`config.mk`:
```
export PLATFORM = asap7
export DESIGN_NAME = pc_exception_seq
export DESIGN_NICKNAME = d
export VERILOG_FILES = /design/src/rtl/pc_exception_seq.sv
export SDC_FILE = /design/constraint.sdc
export NUM_CORES = 1
export LEC_CHECK = 0
export ABC_AREA = 1
export ABC_CLOCK_PERIOD_IN_PS = 750
export BUFFER_PORTS_ARGS = -buffer_cell BUFx2_ASAP7_75t_R
export CORE_UTILIZATION = 50
export CORNER = TC
export DETAILED_ROUTE_END_ITERATION = 8
export PLACE_DENSITY = 0.8
export SLEW_MARGIN = 15
export SYNTH_ARGS = -nofsm -noshare
export SYNTH_HDL_FRONTEND = slang
export SYNTH_SLANG_ARGS = --single-unit
```
`constraint.sdc`:
```
# times in ps, capacitances in fF
create_clock -name clk -period 750 [get_ports clk]
set_input_delay 150 -clock clk [delete_from_list [all_inputs] [get_ports clk]]
set_output_delay 150 -clock clk [all_outputs]
set_load 2 [all_outputs]
```
`src/rtl/pc_exception_seq.sv`:
```
// Exception/return sequencer ahead of the PC-source mux: saves EPC, fetches the
// handler pointer byte, then owns pc_src_sel/pc_write for one PC load.
module pc_exception_seq #(
  parameter logic [7:0]  VEC_OPCODE = 8'd253,
  parameter logic [7:0]  VEC_OVF    = 8'd254,
  parameter logic [7:0]  VEC_DIV0   = 8'd255,
  parameter int          MEM_LAT    = 1,
  parameter logic [31:0] EPC_OFFSET = 32'd4
) (
  input  logic        clk,
  input  logic        reset,
  input  logic        exc_opcode,
  input  logic        exc_ovf,
  input  logic        exc_div0,
  input  logic        rte_req,
  input  logic [31:0] pc_in,
  input  logic [7:0]  mem_data_in,
  output logic [31:0] mem_addr,
  output logic        mem_rd,
  output logic        epc_wr,
  output logic [31:0] epc_data,
  output logic [31:0] exception_destiny,
  output logic [1:0]  pc_src_sel,
  output logic        pc_write,
  output logic        override,
  output logic        busy,
  output logic [1:0]  cause
);

  typedef enum logic [2:0] {
    IDLE  = 3'd0,
    SAVE  = 3'd1,
    MREQ  = 3'd2,
    MWAIT = 3'd3,
    LOAD  = 3'd4,
    RTE   = 3'd5
  } state_t;

  localparam logic [1:0] LAT_M1 = 2'(MEM_LAT - 1);

  state_t      state_q;
  logic [1:0]  cnt_q;
  logic [31:0] mem_addr_q;
  logic        mem_rd_q;
  logic        epc_wr_q;
  logic [31:0] epc_data_q;
  logic [31:0] destiny_q;
  logic [1:0]  pc_src_sel_q;
  logic        pc_write_q;
  logic        override_q;
  logic        busy_q;
  logic [1:0]  cause_q;

  logic        exc_any;
  logic [1:0]  cause_d;
  logic [7:0]  vec_d;
  logic [31:0] epc_d;

  assign exc_any = exc_opcode | exc_ovf | exc_div0;
  assign epc_d   = pc_in - EPC_OFFSET;

  // Fixed priority: opcode > overflow > div0.
  always_comb begin
    cause_d = 2'b11;
    vec_d   = VEC_DIV0;
    if (exc_opcode) begin
      cause_d = 2'b01;
      vec_d   = VEC_OPCODE;
    end else if (exc_ovf) begin
      cause_d = 2'b10;
      vec_d   = VEC_OVF;
    end
  end

  // Outputs are loaded on the edge entering each state so they line up with it.
  always_ff @(posedge clk or negedge reset) begin
    if (!reset) begin
      state_q      <= IDLE;
      cnt_q        <= 2'd0;
      mem_addr_q   <= 32'd0;
      mem_rd_q     <= 1'b0;
      epc_wr_q     <= 1'b0;
      epc_data_q   <= 32'd0;
      destiny_q    <= 32'd0;
      pc_src_sel_q <= 2'b00;
      pc_write_q   <= 1'b0;
      override_q   <= 1'b0;
      busy_q       <= 1'b0;
      cause_q      <= 2'b00;
    end else begin
      case (state_q)
        IDLE: begin
          if (exc_any) begin
            state_q    <= SAVE;
            cause_q    <= cause_d;
            mem_addr_q <= {24'd0, vec_d};
            epc_wr_q   <= 1'b1;
            epc_data_q <= epc_d;
            busy_q     <= 1'b1;
          end else if (rte_req) begin
            state_q      <= RTE;
            cause_q      <= 2'b00;
            override_q   <= 1'b1;
            pc_src_sel_q <= 2'b01;
            pc_write_q   <= 1'b1;
            busy_q       <= 1'b1;
          end
        end
        SAVE: begin
          state_q  <= MREQ;
          epc_wr_q <= 1'b0;
          mem_rd_q <= 1'b1;
        end
        MREQ: begin
          state_q  <= MWAIT;
          mem_rd_q <= 1'b0;
          cnt_q    <= LAT_M1;
        end
        MWAIT: begin
          if (cnt_q == 2'd0) begin
            state_q      <= LOAD;
            destiny_q    <= {24'd0, mem_data_in};
            override_q   <= 1'b1;
            pc_src_sel_q <= 2'b00;
            pc_write_q   <= 1'b1;
          end else begin
            cnt_q <= cnt_q - 2'd1;
          end
        end
        LOAD, RTE: begin
          state_q    <= IDLE;
          override_q <= 1'b0;
          pc_write_q <= 1'b0;
          busy_q     <= 1'b0;
        end
        default: begin
          state_q    <= IDLE;
          mem_rd_q   <= 1'b0;
          epc_wr_q   <= 1'b0;
          override_q <= 1'b0;
          pc_write_q <= 1'b0;
          busy_q     <= 1'b0;
        end
      endcase
    end
  end

  assign mem_addr          = mem_addr_q;
  assign mem_rd            = mem_rd_q;
  assign epc_wr            = epc_wr_q;
  assign epc_data          = epc_data_q;
  assign exception_destiny = destiny_q;
  assign pc_src_sel        = pc_src_sel_q;
  assign pc_write          = pc_write_q;
  assign override          = override_q;
  assign busy              = busy_q;
  assign cause             = cause_q;

endmodule

```
**Yosys cells after proc, flatten, opt, wreduce, memory -nomap -nowiden**

Cells that the tools add are included.

- Register bits: 61
- Input bits: 46
- Output and inout port bits: 105

- $add $sub $neg: 2
- Equality and inequality tests: 11
- Multiplexer cells: 25
- Bitwise operators: 5
- Reductions and logical operators: 18

Operator list:

| cell | number |
|---|---|
| subtractor 32 x 3 -> 32 bit (second input constant) | 1 |
| two-way mux 2 bit | 8 |
| AND reduction 2 bit | 7 |
| one-hot mux 3 bit (4 select lines) | 1 |
| inequality test 2 bit (second input constant) | 5 |
| two-way mux 3 bit | 3 |
| one-hot mux 2 bit (2 select lines) | 2 |
| AND reduction 4 bit | 2 |
| OR reduction 4 bit | 2 |
| two-way mux 1 bit | 7 |
| equality test 3 x 2 -> 1 bit (second input constant) | 2 |
| equality test 3 bit (second input constant) | 2 |
| one-hot mux 1 bit (2 select lines) | 3 |
| nonzero test 2 bit | 3 |
| equality test 3 x 1 -> 1 bit (second input constant) | 1 |
| logical NOT 3 bit | 1 |
| inequality test 3 bit (second input constant) | 1 |
| inverter 1 bit | 3 |
| one-hot mux 1 bit (3 select lines) | 1 |
| OR reduction 3 bit | 1 |
| logical NOT 2 bit | 1 |
| OR 1 bit | 2 |
| OR reduction 2 bit | 1 |
| subtractor 2 x 1 -> 2 bit (second input constant) | 1 |

**Depth between registers and ports, before layout**

Gate-level depths: netlist of the first run.

- Word-level depth: 4
- Depth in mapped cells: 8
- Mapped depth without buffers: 8

**Least setup slack after synthesis of the first run**

No wires, ideal clock.

- Path kind: input -> register
- Start point: in pc_in[2]
- End point: reg epc_data_q[19] (netlist: epc_data[19])
- Library setup time: 19.5 ps
- Data arrival time: 302.2 ps
- Slack: 428.2 ps
- Stages: 7
- Buffers on the path: 0
- Cell sequence: NOR2x2 > NAND2x2 > NOR2x2 > NAND2x2 > OA21x2 > NOR2x2 > NOR2x2

- Word-level cells in the longest chain between the ends: 1

Ends and longest elaborated chain:

| item | line | source |
|---|---|---|
| start: declaration | 16 | `input logic [31:0] pc_in,` |
| subtractor 32 x 3 -> 32 bit | 60 | `assign epc_d = pc_in - EPC_OFFSET;` |
| end signal: assignment | 98 | `epc_data_q <= epc_d;` |
| end: declaration | 46 | `logic [31:0] epc_data_q;` |

No other way between the ends.
A chain may end at the register's enable or synchronous reset.

**Worst setup path in the final report of the first run**

- Start point: reg state_q[2]
- End point: reg epc_data_q[26] (netlist: epc_data[26])

- Word-level cells in the longest chain between the ends: 2

Ends and longest elaborated chain:

| item | line | source |
|---|---|---|
| start: declaration | 41 | `state_t state_q;` |
| start signal: assignment | 78 | `state_q <= IDLE;` |
| start signal: assignment | 94 | `state_q <= SAVE;` |
| start signal: assignment | 101 | `state_q <= RTE;` |
| logical NOT 3 bit | 91 | `case (state_q)` |
| AND reduction 2 bit (no source line) | n/a |  |

No other way between the ends.

==> flow_metrics.env, run 1 <==
export IMPL_status="completed"
export IMPL_cap_violations=0
export IMPL_io_buffers=101
export IMPL_async_reset_ff_share_pct=100
export IMPL_firstDrtPassIters=3
export IMPL_synth_cell_types=31
export IMPL_critPathLaunch="state_q[2]$_DFFE_PN0P_"
export IMPL_cts_resized=0
export IMPL_fin_total_pwr_w=0.000471
export IMPL_setup_violations=0
export IMPL_synth_seq_cells=55
export IMPL_skew_ps=6.61
export IMPL_fmax_mhz=2480
export IMPL_cp_common_cell="NAND2x2"
export IMPL_insertion_delay_ps=61
export IMPL_area_growth_pct=18.3
export IMPL_yosysTopAreaCellShare_pct=37.9
export IMPL_netlist_top_cell_by_area="DFFASRHQNx1"
export IMPL_r2r_cells=6
export IMPL_critPathMaxStageDelay_ps=98
export IMPL_cp_cell_sequence="AND2x4 > NAND2x2 > NOR2x2 > INVx3 > NAND2x1 > NAND2x2"
export IMPL_min_delay_path_class="register to register"
export IMPL_vias_per_cell=5.58
export IMPL_die_w_um=12.5
export IMPL_cp_depth=6
export IMPL_ys_top_cells_by_count="INVx1, NOR2x1, BUFx2"
export IMPL_slew_viol_final=0
export IMPL_hold_violations=0
export IMPL_crit_required_ps=792
export IMPL_synth_most_common_cell="INVx1"
export IMPL_cts_tree="done"
export IMPL_rsz0062_at_grt="no"
export IMPL_yosys_warnings=1
export IMPL_clock_sinks=55
export IMPL_io_pins=151
export IMPL_min_to="busy$_DFFE_PN0P_"
export IMPL_min_period_ps=404
export IMPL_instances_no_fill=680
export IMPL_track_usage_pct=8.36
export IMPL_pre_cts_slack_ps=284
export IMPL_vias=3797
export IMPL_cp_max_fo=46
export IMPL_fin_ws_ps=346
export IMPL_grt_pass1_wl_mm=1.68
export IMPL_r2r_start="state_q[2]$_DFFE_PN0P_"
export IMPL_die_area_um2=156
export IMPL_tightest_slew_ps=235
export IMPL_grt_pass1_vias=3876
export IMPL_drive_gt1_share_pct=27.3
export IMPL_fin_nets=649
export IMPL_core_um2=107
export IMPL_ctsHtreeMaxLevel=2
export IMPL_syn_area_um2=55.0
export IMPL_avgSynthCellArea_um2=0.121
export IMPL_vdd_ir_drop_worst_v=0.00299
export IMPL_yosys_top_cells_area="DFFASRHQNx1, NOR2x1, NAND2x1"
export IMPL_p_per_area_mw_per_mm2=7230
export IMPL_critPathArrivalTime_ps=446
export IMPL_cp_slowest_cell="INVx3"
export IMPL_ff2ff_setup_slack_ps=346
export IMPL_min_from="busy$_DFFE_PN0P_"
export IMPL_routed_wl_mm=1.05
export IMPL_whs_path_depth=1
export IMPL_yosysSeqAreaShare_pct=37.9
export IMPL_cts_made_buffers=5
export IMPL_row_count=38
export IMPL_start_util_pct=51.4
export IMPL_worst_setup_path_start_kind="register"
export IMPL_slew_headroom_pct=26.5
export IMPL_dp_cells=672
export IMPL_p_leak_nw=39.5
export IMPL_fin_setup_tns_ps=0
export IMPL_grt_overflow_total=0
export IMPL_post_cts_setup_buffers=0
export IMPL_gp_congestion=0.517
export IMPL_path_class="register to register"
export IMPL_path_buf_inv=1
export IMPL_die_h_um=12.5
export IMPL_syn_inst=455
export IMPL_dpl_hpwl_um=883
export IMPL_cp_end_kind="register"
export IMPL_drc=0
export IMPL_hold_buffers=0
export IMPL_ant_nets=0
export IMPL_grt_start_max_net_pins=56
export IMPL_antenna_diode_count=0
export IMPL_ys_flop_type="DFFASRHQNx1"
export IMPL_root_buffer="BUFx2"
export IMPL_drt_iter0_drc=41
export IMPL_clock_path_buffers=2
export IMPL_fin_crit_sh_pct=53.8
export IMPL_r2r_end="epc_data[26]$_DFFE_PN0P_"
export IMPL_clk_pin_slew_ps=52
export IMPL_wl_per_cell_um=1.55
export IMPL_crit_family="simple AND/OR/NAND/NOR gates"
==> sequential cells by signal (all words and copies together), names as in the netlist <==
name	cells
override	1
cnt_q	2
cause	2
busy	1
mem_addr	3
state_q	3
epc_wr	1
mem_rd	1
pc_src_sel	1
exception_destiny	8
epc_data	32
==> metal layers <==
layer	track usage, %	vias up	part of all wire, %	routed length (um)
M7	0	-	0	0
M6	0	0	0	0
M5	3.33	0	7.2	76
M4	3.53	88	12	128
M3	17.4	255	48	507
M2	16.7	1946	32	339
M1	-	1508	-	-
==> area by class of cell <==
type                    instances  area (um^2)
clock buffers                   5        0.365
clock inverters                 3        0.292
fillers                       630         41.9
inverters                      82         3.65
multi-input cells             254         25.8
flip-flops and latches         55         20.8
well taps                      76         2.22
tie cells                     104         4.55
repair buffers                101         7.36
==> layout by cell type, fill, tap and decap left out, types with 5 or more instances in the layout <==
| master | n |
|---|---|
| OA21x2 | 6 |
| INVx1 | 79 |
| NAND2x2 | 5 |
| TIELOx1 | 49 |
| XOR2x2 | 9 |
| TIEHIx1 | 55 |
| AND2x2 | 15 |
| OAI21x1 | 22 |
| AOI21x1 | 13 |
| NOR2x2 | 6 |
| DFFASRHQNx1 | 55 |
| BUFx2 | 106 |
| AND3x1 | 5 |
| NAND2x1 | 53 |
| NOR2x1 | 67 |
| AO21x1 | 32 |
==> stage by stage <==
step                utilization, %  instance area, um^2  hold WS, ps
finish                        60.8                 65.1         54.4
global route                  60.8                 65.1         57.0
CTS                           60.8                 65.1         55.2
detailed placement            60.2                 64.4         56.8
floorplan                        -                 59.5         53.9
global placement              60.2                 64.4         56.4
==> where the power goes <==
group / total (W) / switching [W] / internal, W
Sequential: 0.000168 / 0.0000243 / 0.000144
Combinational: 0.000263 / 0.000152 / 0.000111
Clock: 0.0000391 / 0.0000297 / 0.00000944
==> how the worst max path moves through the flow <==
stage                                           to  slack, ps
after floorplan           epc_data[19]$_DFFE_PN0P_        428
after detailed placement  epc_data[14]$_DFFE_PN0P_        284
after global placement    epc_data[14]$_DFFE_PN0P_        288
after global routing      epc_data[26]$_DFFE_PN0P_        331
after CTS                 epc_data[26]$_DFFE_PN0P_        344
final                     epc_data[26]$_DFFE_PN0P_        346
==> kinds of logic (layout without fill, tap and decap cells) <==
logic type	after synthesis	after routing	share of synthesized area [%]
xor gates and xnor gates	11	11	3.21
other	2	104	0.159
DFF	55	55	37.9
AOI/OAI and AO/OA	79	79	14.9
buffers and inverters	144	191	15.1
and+or+nand+nor	164	164	28.7
==> worst register-to-register path, stage by stage, from the launching register on <==
cell,delay [ps]
DFFASRHQNx1,90
AND2x4,35
NAND2x2,18
NOR2x2,89
INVx3,100
NAND2x1,34
NAND2x2,19
No activity file was read; power rests on OpenSTA's default activity.
==> inputs of run 2 (changes only) <==
- ABC_CLOCK_PERIOD_IN_PS: 750 -> 416
- clock period: 750 -> 416 ps (I/O delays scaled with it)
==> run 2 against run 1 <==
Total power up 80%; worst hold slack worse by 24 ps; maximum frequency up 26%; die area unchanged; non-clock buffer count up 2; setup slack worse by 250 ps; clock skew about the same; clock power up 81%; sequential share of layout area down 0.086 points.
==> flow_metrics.env, run 2 (synthesized netlist as in run 1, its figures left out) <==
export IMPL_clock_path_buffers=2
export IMPL_cp_cell_sequence="AND2x4 > NAND2x2 > NOR2x2 > INVx3 > NAND2x1 > NAND2x2"
export IMPL_insertion_delay_ps=61
export IMPL_r2r_end="epc_data[26]$_DFFE_PN0P_"
export IMPL_cts_tree="done"
export IMPL_firstDrtPassIters=3
export IMPL_fillers=630
export IMPL_cap_violations=0
export IMPL_fmax_mhz=3120
export IMPL_post_cts_setup_buffers=0
export IMPL_slew_headroom_pct=24.5
export IMPL_cp_common_cell="NAND2x2"
export IMPL_dpl_hpwl_um=886
export IMPL_grt_start_max_net_pins=56
export IMPL_ant_nets=0
export IMPL_gp_congestion=0.530
export IMPL_fin_crit_sh_pct=77.1
export IMPL_hold_buffers=0
export IMPL_grt_pass1_vias=3939
export IMPL_p_leak_nw=39.8
export IMPL_routed_wl_mm=1.06
export IMPL_cts_resized=0
export IMPL_power_switching_w=0.000371
export IMPL_grt_overflow_total=0
export IMPL_p_per_area_mw_per_mm2=13000
export IMPL_io_buffers=101
export IMPL_r2r_cells=6
export IMPL_largest_register_ffs=32
export IMPL_row_count=38
export IMPL_path_buf_inv=1
export IMPL_critPathArrivalTime_ps=365
export IMPL_critPathLaunch="state_q[2]$_DFFE_PN0P_"
export IMPL_tightest_slew_ps=242
export IMPL_cp_end_kind="register"
export IMPL_cp_depth=6
export IMPL_crit_family="simple AND/OR/NAND/NOR gates"
export IMPL_ctsHtreeMaxLevel=2
export IMPL_vdd_ir_drop_worst_v=0.00562
export IMPL_die_w_um=12.5
export IMPL_finalHoldWorstSlack_ps=30.8
export IMPL_p_clk_share_pct=8.4
export IMPL_antenna_diode_count=0
export IMPL_vias_per_cell=5.71
export IMPL_min_period_ps=321
export IMPL_start_util_pct=51.4
export IMPL_drt_iter0_drc=29
export IMPL_core_um2=107
export IMPL_slew_viol_final=0
export IMPL_skew_ps=6.59
export IMPL_seqPwrFrac_pct=35.8
export IMPL_area_growth_pct=18.6
export IMPL_cp_slowest_cell="DFFASRHQNx1"
export IMPL_status="completed"
export IMPL_comb_power_share_pct=55.8
export IMPL_root_buffer="BUFx2"
export IMPL_cp_max_fo=27
export IMPL_setup_violations=0
export IMPL_crit_end="epc_data[26]$_DFFE_PN0P_"
export IMPL_die_h_um=12.5
export IMPL_swShare_pct=43.8
export IMPL_layout_commonest_cell="BUFx2"
export IMPL_ff2ff_setup_slack_ps=95
export IMPL_fin_setup_tns_ps=0
export IMPL_grt_pass1_wl_mm=1.73
export IMPL_critPathMaxStageDelay_ps=91
export IMPL_path_class="register to register"
export IMPL_clock_sinks=55
export IMPL_drive_gt1_share_pct=27.6
export IMPL_drc=0
export IMPL_die_area_um2=156
export IMPL_hold_violations=0
export IMPL_rsz0062_at_grt="no"
export IMPL_wl_per_cell_um=1.56
export IMPL_io_pins=151
export IMPL_worst_setup_path_start_kind="register"
export IMPL_internal_power_w=0.000476
export IMPL_clk_pin_slew_ps=53
export IMPL_track_usage_pct=8.46
export IMPL_crit_required_ps=460
export IMPL_min_delay_path_class="input port to register"
export IMPL_cts_made_buffers=5
export IMPL_vias=3891
export IMPL_r2r_start="state_q[2]$_DFFE_PN0P_"
export IMPL_fin_nets=651
export IMPL_layout_common_cells="BUFx2, INVx1, NOR2x1"
[run 2: area by class of cell]
cell class / instances / area [um^2] / share of cell area (%)
clock buffers: 5 / 0.365 / 0.559
clock inverters: 3 / 0.292 / 0.447
inverters: 82 / 3.65 / 5.59
multi-input cells: 254 / 25.8 / 39.5
flip-flops and latches: 55 / 20.8 / 32.0
well taps: 76 / 2.22 / 3.40
tie cells: 104 / 4.55 / 6.97
repair buffers: 103 / 7.54 / 11.6
[run 2: power by group through the flow]
| stage | Sequential (W) | Combinational, W | Clock [W] |
|---|---|---|---|
| finish | 0.000304 | 0.000473 | 0.0000709 |
| global route | 0.000309 | 0.000501 | 0.0000763 |
| CTS | 0.000304 | 0.000477 | 0.0000730 |
| detailed placement | 0.000310 | 0.000475 | 0 |
| global placement | 0.000309 | 0.000470 | 0 |
| floorplan | 0.000304 | 0.000373 | 0 |
[run 2: routing by layer]
| metal | GRT usage [%] | vias up | wire, um |
|---|---|---|---|
| M1 | - | 1512 | - |
| M2 | 17.6 | 2028 | 362 |
| M3 | 17.2 | 263 | 497 |
| M4 | 3.64 | 88 | 130 |
| M5 | 3.14 | 0 | 71 |
| M6 | 0 | 0 | 0 |
| M7 | 0 | - | 0 |
[run 2: worst min-delay path by stage]
stage	startpoint	endpoint	slack [ps]	cells after the start
6_report	pc_in[1]	epc_data[1]$_DFFE_PN0P_	31	2
5_1_grt	pc_in[1]	epc_data[1]$_DFFE_PN0P_	26	2
4_1_cts	pc_in[1]	epc_data[1]$_DFFE_PN0P_	30	2
3_5_place_dp	mem_addr[6]$_DFFE_PN0P_	mem_addr[6]$_DFFE_PN0P_	56	1
3_3_place_gp	mem_addr[6]$_DFFE_PN0P_	mem_addr[6]$_DFFE_PN0P_	56	1
2_1_floorplan	mem_addr[6]$_DFFE_PN0P_	mem_addr[6]$_DFFE_PN0P_	54	1
[run 2: stage by stage]
step	total power, W	utilization (%)	worst slack [ps]	std cells	cell area (um^2)
2_1_floorplan	0.000677	-	156	557	59.5
3_3_place_gp	0.000779	60.4	108	674	64.6
3_5_place_dp	0.000785	60.4	104	674	64.6
4_1_cts	0.000854	61.0	96.6	682	65.2
5_1_grt	0.000886	61.0	83.0	682	65.2
6_report	0.000847	61.0	95.3	682	65.2
[run 2: worst register-to-register path, stage by stage, from the launching register on]
cell,delay [ps]
DFFASRHQNx1,91
AND2x4,36
NAND2x2,18
NOR2x2,44
INVx3,65
NAND2x1,32
NAND2x2,18
==> inputs of run 3 (changes only) <==
- ABC_CLOCK_PERIOD_IN_PS: 416 -> 320
- clock period: 416 -> 320 ps (I/O delays scaled with it)
==> run 3 against run 2 <==
Register-to-register slack got worse by 75 ps; setup slack worse by 75 ps; clock skew increased by 0.14 ps; maximum frequency increased by 7.1%; worst hold slack got worse by 17 ps; core utilization up 0.42 points; sequential cell count is the same; largest power group unchanged.
==> flow_metrics.env, run 3 (synthesized netlist as in run 1, its figures left out) <==
export IMPL_status="completed"
export IMPL_vdd_ir_drop_worst_v=0.00752
export IMPL_skew_ps=6.73
export IMPL_layout_common_cells="BUFx2, INVx1, NOR2x1"
export IMPL_grt_pass1_wl_mm=1.70
export IMPL_drt_iter0_drc=39
export IMPL_fin_nets=654
export IMPL_r2r_cells=6
export IMPL_root_buffer="BUFx2"
export IMPL_crit_required_ps=365
export IMPL_cts_resized=0
export IMPL_cts_tree="done"
export IMPL_p_leak_nw=40.5
export IMPL_die_area_um2=156
export IMPL_swShare_pct=43.1
export IMPL_cp_slowest_cell="DFFASRHQNx1"
export IMPL_dp_cells=677
export IMPL_path_class="register to register"
export IMPL_cp_max_fo=27
export IMPL_routed_wl_mm=1.06
export IMPL_dpl_hpwl_um=898
export IMPL_gp_congestion=0.518
export IMPL_setup_violations=0
export IMPL_hold_violations=0
export IMPL_postLayoutCellArea_um2=65.7
export IMPL_drc=0
export IMPL_clock_path_buffers=2
export IMPL_clk_pin_slew_ps=52
export IMPL_io_buffers=101
export IMPL_min_period_ps=299
export IMPL_tightest_slew_ps=94.9
export IMPL_grt_start_max_net_pins=56
export IMPL_cp_end_kind="register"
export IMPL_fmax_mhz=3340
export IMPL_cp_cell_sequence="AND2x4 > NAND2x2 > NOR2x2 > INVx3 > NAND2x1 > NAND2x2"
export IMPL_vias_per_cell=5.56
export IMPL_post_cts_setup_buffers=0
export IMPL_cts_made_buffers=5
export IMPL_r2r_start="state_q[2]$_DFFE_PN0P_"
export IMPL_p_clk_share_pct=8.8
export IMPL_antenna_diode_count=0
export IMPL_ff2ff_setup_slack_ps=21
export IMPL_r2r_end="epc_data[26]$_DFFE_PN0P_"
export IMPL_core_um2=107
export IMPL_row_count=38
export IMPL_die_h_um=12.5
export IMPL_area_growth_pct=19.4
export IMPL_instances_no_fill=685
export IMPL_grt_pass1_vias=3848
export IMPL_worst_setup_path_start_kind="register"
export IMPL_clock_sinks=55
export IMPL_layout_commonest_cell="BUFx2"
export IMPL_critPathArrivalTime_ps=344
export IMPL_rsz0062_at_grt="no"
export IMPL_die_w_um=12.5
export IMPL_fin_setup_tns_ps=0
export IMPL_critPathLaunch="state_q[2]$_DFFE_PN0P_"
export IMPL_slew_headroom_pct=70.3
export IMPL_start_util_pct=51.4
export IMPL_hold_buffers=0
export IMPL_min_delay_path_class="input port to asynchronous set/reset pin"
export IMPL_fin_total_pwr_w=0.00112
export IMPL_seqPwrFrac_pct=35.3
export IMPL_critPathMaxStageDelay_ps=91
export IMPL_cp_common_cell="NAND2x2"
export IMPL_cap_violations=0
export IMPL_io_pins=151
export IMPL_vias=3809
export IMPL_power_switching_w=0.000481
export IMPL_largest_register_ffs=32
export IMPL_firstDrtPassIters=3
export IMPL_ctsHtreeMaxLevel=2
export IMPL_wl_per_cell_um=1.54
export IMPL_insertion_delay_ps=60
export IMPL_p_per_area_mw_per_mm2=17000
export IMPL_finalHoldWorstSlack_ps=13.8
export IMPL_slew_viol_final=0
export IMPL_dpl_instance_area_um2=65.0
export IMPL_fin_crit_sh_pct=93.6
export IMPL_grt_overflow_total=0
export IMPL_track_usage_pct=8.31
export IMPL_fillers=600
export IMPL_internal_power_w=0.000635
export IMPL_comb_power_share_pct=55.9
export IMPL_drive_gt1_share_pct=27.9
export IMPL_ant_nets=0
run 3: area by class of cell:
class / count / area (um^2) / share of cell area, %
repair buffers: 106 / 7.92 / 12.1
inverters: 82 / 3.65 / 5.55
multi-input cells: 254 / 25.8 / 39.2
flip-flops and latches: 55 / 20.8 / 31.7
tie cells: 104 / 4.55 / 6.93
well taps: 76 / 2.22 / 3.37
clock buffers: 6 / 0.539 / 0.821
clock inverters: 2 / 0.190 / 0.289
run 3: worst max-delay path by stage:
stage / endpoint / cells after the start
after floorplan: epc_data[21]$_DFFE_PN0P_ / 7
after global placement: epc_data[26]$_DFFE_PN0P_ / 6
after detailed placement: epc_data[26]$_DFFE_PN0P_ / 6
after CTS: epc_data[26]$_DFFE_PN0P_ / 6
after global routing: epc_data[26]$_DFFE_PN0P_ / 6
final: epc_data[26]$_DFFE_PN0P_ / 6
run 3: critical path, delay by kind of cell (launching register included):
family,cells,cell delay (ps)
flops,1,91
buf+inv,1,57
simple gates,5,130
run 3: stage by stage:
step	utilization, %	setup slack [ps]
final	61.4	20.6
after global placement	60.7	30.9
after floorplan	-	60.4
after CTS	61.4	19.2
after detailed placement	60.7	26.7
after global routing	61.4	5.01
run 3: routing by layer:
layer,track usage (%),vias to the layer above,routed length (um)
M6,0,0,0
M1,-,1518,-
M7,0,-,0
M3,17.0,261,497
M5,3.38,0,79
M4,3.53,97,130
M2,16.9,1933,348
run 3: power groups by stage:
stage	Combinational, W	Clock, W	Sequential [W]
floorplan	0.000484	0	0.000396
global placement	0.000621	0	0.000401
detailed placement	0.000629	0	0.000403
CTS	0.000631	0.0000989	0.000395
global route	0.000662	0.000105	0.000400
finish	0.000624	0.0000983	0.000394
